[config.mk]
export PLATFORM = ihp-sg13g2
export DESIGN_NAME = gcn_aggregate_argmax
export DESIGN_NICKNAME = d
export VERILOG_FILES = /design/src/rtl/gcn_aggregate_argmax.sv
export SDC_FILE = /design/constraint.sdc
export NUM_CORES = 1
export LEC_CHECK = 0
export ABC_AREA = 0
export ABC_CLOCK_PERIOD_IN_PS = 7050
export BUFFER_PORTS_ARGS = -buffer_cell sg13g2_buf_1
export CELL_PAD_IN_SITES_DETAIL_PLACEMENT = 2
export CELL_PAD_IN_SITES_GLOBAL_PLACEMENT = 2
export CORE_MARGIN = 20
export CORE_UTILIZATION = 30
export CTS_CLUSTER_DIAMETER = 60
export DETAILED_ROUTE_END_ITERATION = 8
export PLACE_DENSITY_LB_ADDON = 0.1
export REMOVE_ABC_BUFFERS = 1
export SETUP_SLACK_MARGIN = 0.15
export SYNTH_ARGS = -nofsm -noshare
export SYNTH_HDL_FRONTEND = slang
export SYNTH_SLANG_ARGS = --single-unit
[constraint.sdc]
create_clock -name clk -period 7.05 [get_ports clk]
set_clock_uncertainty 0.15 [all_clocks]
set_input_delay 1.41 -clock clk [delete_from_list [all_inputs] [get_ports clk]]
set_output_delay 1.41 -clock clk [all_outputs]
set_load 0.02 [all_outputs]
[src/rtl/gcn_aggregate_argmax.sv]
// GCN aggregation back end: streams a COO edge list, accumulates transformed
// feature rows per destination node with saturation, then computes per-node argmax.
module gcn_aggregate_argmax #(
    parameter int NUM_OF_NODES   = 6,
    parameter int NUM_CLASSES    = 3,
    parameter int DOT_PROD_WIDTH = 16,
    parameter int MAX_EDGES      = 6,
    parameter int SYMMETRIC      = 0,
    parameter int ADD_SELF_LOOPS = 0,
    parameter int COO_BW         = (NUM_OF_NODES > 1) ? $clog2(NUM_OF_NODES) : 1,
    parameter int EDGE_BW        = (MAX_EDGES > 1) ? $clog2(MAX_EDGES) : 1,
    parameter int CLASS_BW       = (NUM_CLASSES > 1) ? $clog2(NUM_CLASSES) : 1
) (
    input  logic                                          clk,
    input  logic                                          reset,
    input  logic                                          start,
    input  logic [$clog2(MAX_EDGES+1)-1:0]                num_edges,
    output logic [EDGE_BW-1:0]                            coo_address,
    input  logic [1:0][COO_BW-1:0]                        coo_in,
    output logic [COO_BW-1:0]                             xw_row_addr,
    input  logic [NUM_CLASSES-1:0][DOT_PROD_WIDTH-1:0]    xw_row_in,
    output logic                                          busy,
    output logic                                          done,
    output logic                                          sat_flag,
    output logic                                          idx_err,
    output logic [NUM_OF_NODES-1:0][CLASS_BW-1:0]         max_addi_answer
);
    localparam int NE_BW = $clog2(MAX_EDGES + 1);
    localparam logic [NE_BW-1:0] MAX_E = NE_BW'(MAX_EDGES);

    typedef enum logic [2:0] {IDLE, EDGE_A, EDGE_B, SELF, ARGMAX, FIN} state_t;
    state_t state, state_nxt, after_edges;

    logic [NE_BW-1:0]          e_clamp, e_lat;
    logic [EDGE_BW-1:0]        edge_cnt;
    logic [COO_BW-1:0]         node_cnt, xw_addr_q, add_idx;
    logic [DOT_PROD_WIDTH-1:0] acc [NUM_OF_NODES][NUM_CLASSES];
    logic                      start_acc, last_edge, last_node, idx_ok, edge_advance, add_en;
    logic [NUM_CLASSES-1:0][DOT_PROD_WIDTH-1:0] add_row, sum_row, arg_row;
    logic [NUM_CLASSES-1:0]    sum_sat;
    logic [DOT_PROD_WIDTH-1:0] best_val;
    logic [CLASS_BW-1:0]       best_class;

    assign coo_address  = edge_cnt;
    assign e_clamp      = (num_edges > MAX_E) ? MAX_E : num_edges;
    assign start_acc    = (state == IDLE) && start;
    assign last_edge    = (int'(edge_cnt) + 1) == int'(e_lat);
    assign last_node    = int'(node_cnt) == (NUM_OF_NODES - 1);
    assign idx_ok       = (int'(coo_in[0]) < NUM_OF_NODES) && (int'(coo_in[1]) < NUM_OF_NODES);
    assign edge_advance = ((state == EDGE_A) && (SYMMETRIC == 0)) || (state == EDGE_B);
    assign after_edges  = (ADD_SELF_LOOPS != 0) ? SELF : ARGMAX;

    always_ff @(posedge clk) begin
        if (reset) state <= IDLE;
        else       state <= state_nxt;
    end

    always_comb begin
        // NOTE: every always_comb output gets a default first so no latch is inferred.
        state_nxt = state;
        case (state)
            IDLE:    if (start) state_nxt = (e_clamp != '0) ? EDGE_A : after_edges;
            EDGE_A:  if (SYMMETRIC != 0) state_nxt = EDGE_B;
                     else if (last_edge) state_nxt = after_edges;
            EDGE_B:  state_nxt = last_edge ? after_edges : EDGE_A;
            SELF:    if (last_node) state_nxt = ARGMAX;
            ARGMAX:  if (last_node) state_nxt = FIN;
            FIN:     state_nxt = IDLE;
            default: state_nxt = IDLE;
        endcase
    end

    // Row read address is combinational off coo_in so the row arrives in the same cycle.
    always_comb begin
        xw_row_addr = xw_addr_q;
        add_idx     = '0;
        add_en      = 1'b0;
        case (state)
            EDGE_A: begin
                xw_row_addr = coo_in[0];
                add_idx     = coo_in[1];
                add_en      = idx_ok;
            end
            EDGE_B: begin
                xw_row_addr = coo_in[1];
                add_idx     = coo_in[0];
                add_en      = idx_ok && (coo_in[0] != coo_in[1]);
            end
            SELF: begin
                xw_row_addr = node_cnt;
                add_idx     = node_cnt;
                add_en      = 1'b1;
            end
            default: ;
        endcase
    end

    always_comb begin
        add_row = '0;
        arg_row = '0;
        for (int n = 0; n < NUM_OF_NODES; n++) begin
            for (int c = 0; c < NUM_CLASSES; c++) begin
                if (add_idx == COO_BW'(n))  add_row[c] = acc[n][c];
                if (node_cnt == COO_BW'(n)) arg_row[c] = acc[n][c];
            end
        end
        for (int c = 0; c < NUM_CLASSES; c++) begin
            {sum_sat[c], sum_row[c]} = {1'b0, add_row[c]} + {1'b0, xw_row_in[c]};
            if (sum_sat[c]) sum_row[c] = '1;
        end
        // Strict greater-than keeps ties on the lowest class index.
        best_class = '0;
        best_val   = arg_row[0];
        for (int c = 1; c < NUM_CLASSES; c++) begin
            if (arg_row[c] > best_val) begin
                best_val   = arg_row[c];
                best_class = CLASS_BW'(c);
            end
        end
    end

    always_ff @(posedge clk) begin
        if (reset) begin
            // NOTE: the accumulator array is a handful of flops, so it is cleared by reset like any register.
            for (int n = 0; n < NUM_OF_NODES; n++)
                for (int c = 0; c < NUM_CLASSES; c++) acc[n][c] <= '0;
            edge_cnt        <= '0;
            node_cnt        <= '0;
            e_lat           <= '0;
            xw_addr_q       <= '0;
            busy            <= 1'b0;
            done            <= 1'b0;
            sat_flag        <= 1'b0;
            idx_err         <= 1'b0;
            max_addi_answer <= '0;
        end else begin
            xw_addr_q <= xw_row_addr;
            if (start_acc) begin
                for (int n = 0; n < NUM_OF_NODES; n++)
                    for (int c = 0; c < NUM_CLASSES; c++) acc[n][c] <= '0;
                edge_cnt        <= '0;
                node_cnt        <= '0;
                e_lat           <= e_clamp;
                busy            <= 1'b1;
                done            <= 1'b0;
                sat_flag        <= 1'b0;
                idx_err         <= 1'b0;
                max_addi_answer <= '0;
            end else begin
                if (edge_advance && !last_edge) edge_cnt <= edge_cnt + 1'b1;
                if (state == SELF) node_cnt <= last_node ? '0 : node_cnt + 1'b1;
                if ((state == EDGE_A || state == EDGE_B) && !idx_ok) idx_err <= 1'b1;
                if (add_en) begin
                    for (int n = 0; n < NUM_OF_NODES; n++)
                        if (add_idx == COO_BW'(n))
                            for (int c = 0; c < NUM_CLASSES; c++) acc[n][c] <= sum_row[c];
                    if (|sum_sat) sat_flag <= 1'b1;
                end
                if (state == ARGMAX) begin
                    for (int n = 0; n < NUM_OF_NODES; n++)
                        if (node_cnt == COO_BW'(n)) max_addi_answer[n] <= best_class;
                    if (last_node) begin
                        done <= 1'b1;
                        busy <= 1'b0;
                    end else begin
                        node_cnt <= node_cnt + 1'b1;
                    end
                end
            end
        end
    end
endmodule

==> flow_summary.toml <==
[synthesis]
ys_ff_latch = 318
synth_area_leader_cell = "dfrbpq_1"
synth_top_cell_area_share = 0.3986
syn_inst = 2611
synth-main-ff-cell = "dfrbpq_1"
synthTopCellsByArea = "dfrbpq_1, o21ai_1, nand2_1"
synth_area_mm2 = 0.03909
ys_types = 42
syn_avg_cell_area_um2 = 14.97
synth_seq_area_share = 0.3986
synth_warnings = 1

[sta]
post-route-min-period_ns = 5.638
tightestPinTransition_ns = 0.9256
final_hold_viol_count = 0
finalSetupViolations = 0
fmax_mhz = 177.4
drv_fanout = 1
rsz0062_at_grt = "false"
relSlewSlack = 0.6309
period_share = 0.7998
tns_ns = 0
slew_viol_final = 0

[critical_path]
crit_arrival_ns = 5.70
critPathTopFamily = "compound AO/OA/AOI/OAI gates"
crit_top_cell = "buf_1"
rrSetupSlack_ns = 1.69
critical_path_class = "in2reg"
rr_worst_depth = 17
worstSetupEndpointType = "flop"
max_stage_delay_ns = 0.42
path_max_fanout = 8
cp_num_buf_inv = 6
crit_cells = 20
worst_path_max_delay_cell = "a221oi_1"
start_kind = "input pin"
crit_required_ns = 7.12
path_cells = "buf_1 > buf_1 > or3_1 > nand2_2 > buf_1 > a221oi_1 > nand2_2 > a221oi_1 > a221oi_1 > nand3b_1 > a22oi_1 > nor3_1 > or4_1 > o21ai_1 > a21o_2 > buf_1 > buf_1 > buf_1 > a21oi_1 > a21o_1"

[floorplan]
core_mm2 = 0.1281
ios = 82
die_w_um = 401.0
die_area_mm2 = 0.1608
placement_rows = 94
nWellTaps = 0
dieHeight_um = 401.0
start_util = 0.3052

[cells_and_area]
nets = 3069
diodes = 0
drive_above_1_share = 0.05279
final_cell_mix = "dfrbpq_1, tiehi, nand2_1, buf_1, o21ai_1"
syn_to_final_growth_pct = 13.94
multiInputGateArea_mm2 = 0.01964
fillers = 8906
ff_latch_area_mm2 = 0.01558
final_cells = 3050

[route]
vias_per_cell = 6.693
routedWlPerCell_um = 44.69
vias = 20413
drt-pass1-iter-count = 4
ant_nets = 0
dr.first_iter.drc_count = 1051
metal4_length_um = 3062
wl_metal3_um = 63940
finalWirelength_um = 136300
drc_errors = 0
wl_metal2_um = 69250

[worst_hold_path]
whs_path_depth = 2
min_path_type = "reg2reg"

[place]
dp.cells = 2928
io_buffers = 81
place_congestion = 0.4911
place_hpwl_um = 107400

[grt]
overflow = 0
antenna_found_initial = 0
grt_pass1_vias = 21459
grt_max_degree = 17
grt_pass1_wl_um = 192400
grtUsageTotal = 0.1093

[clock_tree]
path_clk_slew_ns = 0.02
cts_resized = 0
clkLatencyLatePin_ns = 0.34
htreeDepth = 4
numCtsBuffers = 79
cts_tree = "built"
clk_path_buf_depth = 3
postCtsSetupRepairBufs = 0
postCtsHoldBufs = 0
cts_root_buf = "buf_16"
cts_sinks = 318

[run]
maxCapViolCount = 0

[power]
p_leak_nw = 5364
powerDensity_mw_per_mm2 = 124.8
vdd_drop_max_mv = 1.874

[status]
violations = "fanout limit"
status = "finished with violations"
==> cells in the mapped netlist, types with 2 or more instances <==
cell type,n
and2_1,61
nor2b_2,2
o21ai_1,306
nand2b_1,45
buf_4,52
a221oi_1,58
nand2_1,312
nor2_1,101
nor2_2,17
a21o_1,102
a22oi_1,152
inv_1,76
or3_1,9
dfrbpq_1,318
a21oi_2,8
nand3_1,108
buf_16,4
nor3_1,39
and4_1,14
nor3_2,9
or2_1,16
nor4_1,20
a21oi_1,152
nor2b_1,37
mux2_1,96
nand2_2,5
and3_1,25
buf_8,33
nor4_2,2
xor2_1,24
nand4_1,65
xnor2_1,68
nand3b_1,37
or4_1,4
buf_1,176
mux4_1,4
buf_2,49
==> worst min-delay path: stages, from the launching register on <==
cell and delay (ns):
dfrbpq_1 0.18, nand2_1 0.04, o21ai_1 0.04
==> sequential cells by signal (all words and copies together) (netlist names) <==
signal           flops
xw_addr_q            3
done                 1
idx_err              1
max_addi_answer     12
node_cnt             3
coo_address          3
sat_flag             1
busy                 1
state                2
acc                288
e_lat                3
==> worst paths after layout <==
path / endpoint / from
worst min-delay path: max_addi_answer[0]$_SDFFE_PP0P_ / max_addi_answer[0]$_SDFFE_PP0P_
worst max-delay path: acc[4][6]$_SDFFCE_PN0P_ / coo_in[4]
worst max register to register: max_addi_answer[5]$_SDFFE_PP0P_ / node_cnt[0]$_SDFFE_PP0P_
worst min register to register: max_addi_answer[0]$_SDFFE_PP0P_ / max_addi_answer[0]$_SDFFE_PP0P_
==> layout make-up <==
cell class	count	area share
multi-input cells	1900	0.4409
flip-flops and latches	318	0.3498
clock buffers	95	0.09186
tie cells	318	0.05182
repair buffers	314	0.05133
inverters	78	0.009695
clock inverters	27	0.004644
==> metrics by stage <==
step | total power [mW] | instance area, um2 | setup WS (ns) | hold slack, ns | util
global route | 5.697 | 44540 | 1.095 | 0.1496 | 0.3477
global placement | 2.902 | 40240 | 1.261 | 0.1277 | 0.3142
finish | 5.557 | 44540 | 1.412 | 0.1330 | 0.3477
CTS | 5.567 | 44540 | 1.503 | 0.1337 | 0.3477
detailed placement | 2.908 | 40240 | 1.158 | 0.1275 | 0.3142
floorplan | 2.712 | 37960 | 1.660 | 0.1191 | -
==> cell families after synthesis <==
group,share of synthesized area
other cells,0.0001857
buf+inv,0.09897
flops,0.3986
simple gates,0.2131
compound gates,0.2065
xor+xnor,0.03417
mux,0.04846
==> where the power goes <==
group | switching [mW] | internal [mW]
registers | 0.00868 | 2.46
logic | 0.309 | 0.109
clock network | 0.790 | 1.87
total | 1.11 | 4.44
==> per-layer routing <==
layer / vias to the layer above / share of wire / track usage
Metal5: - / 0.00026 / 0
Metal3: 390 / 0.47 / 0.1842
Metal4: 8 / 0.022 / 0.001829
Metal1: 9969 / - / -
Metal2: 10046 / 0.51 / 0.2580
(Power assumes the default switching activity.)
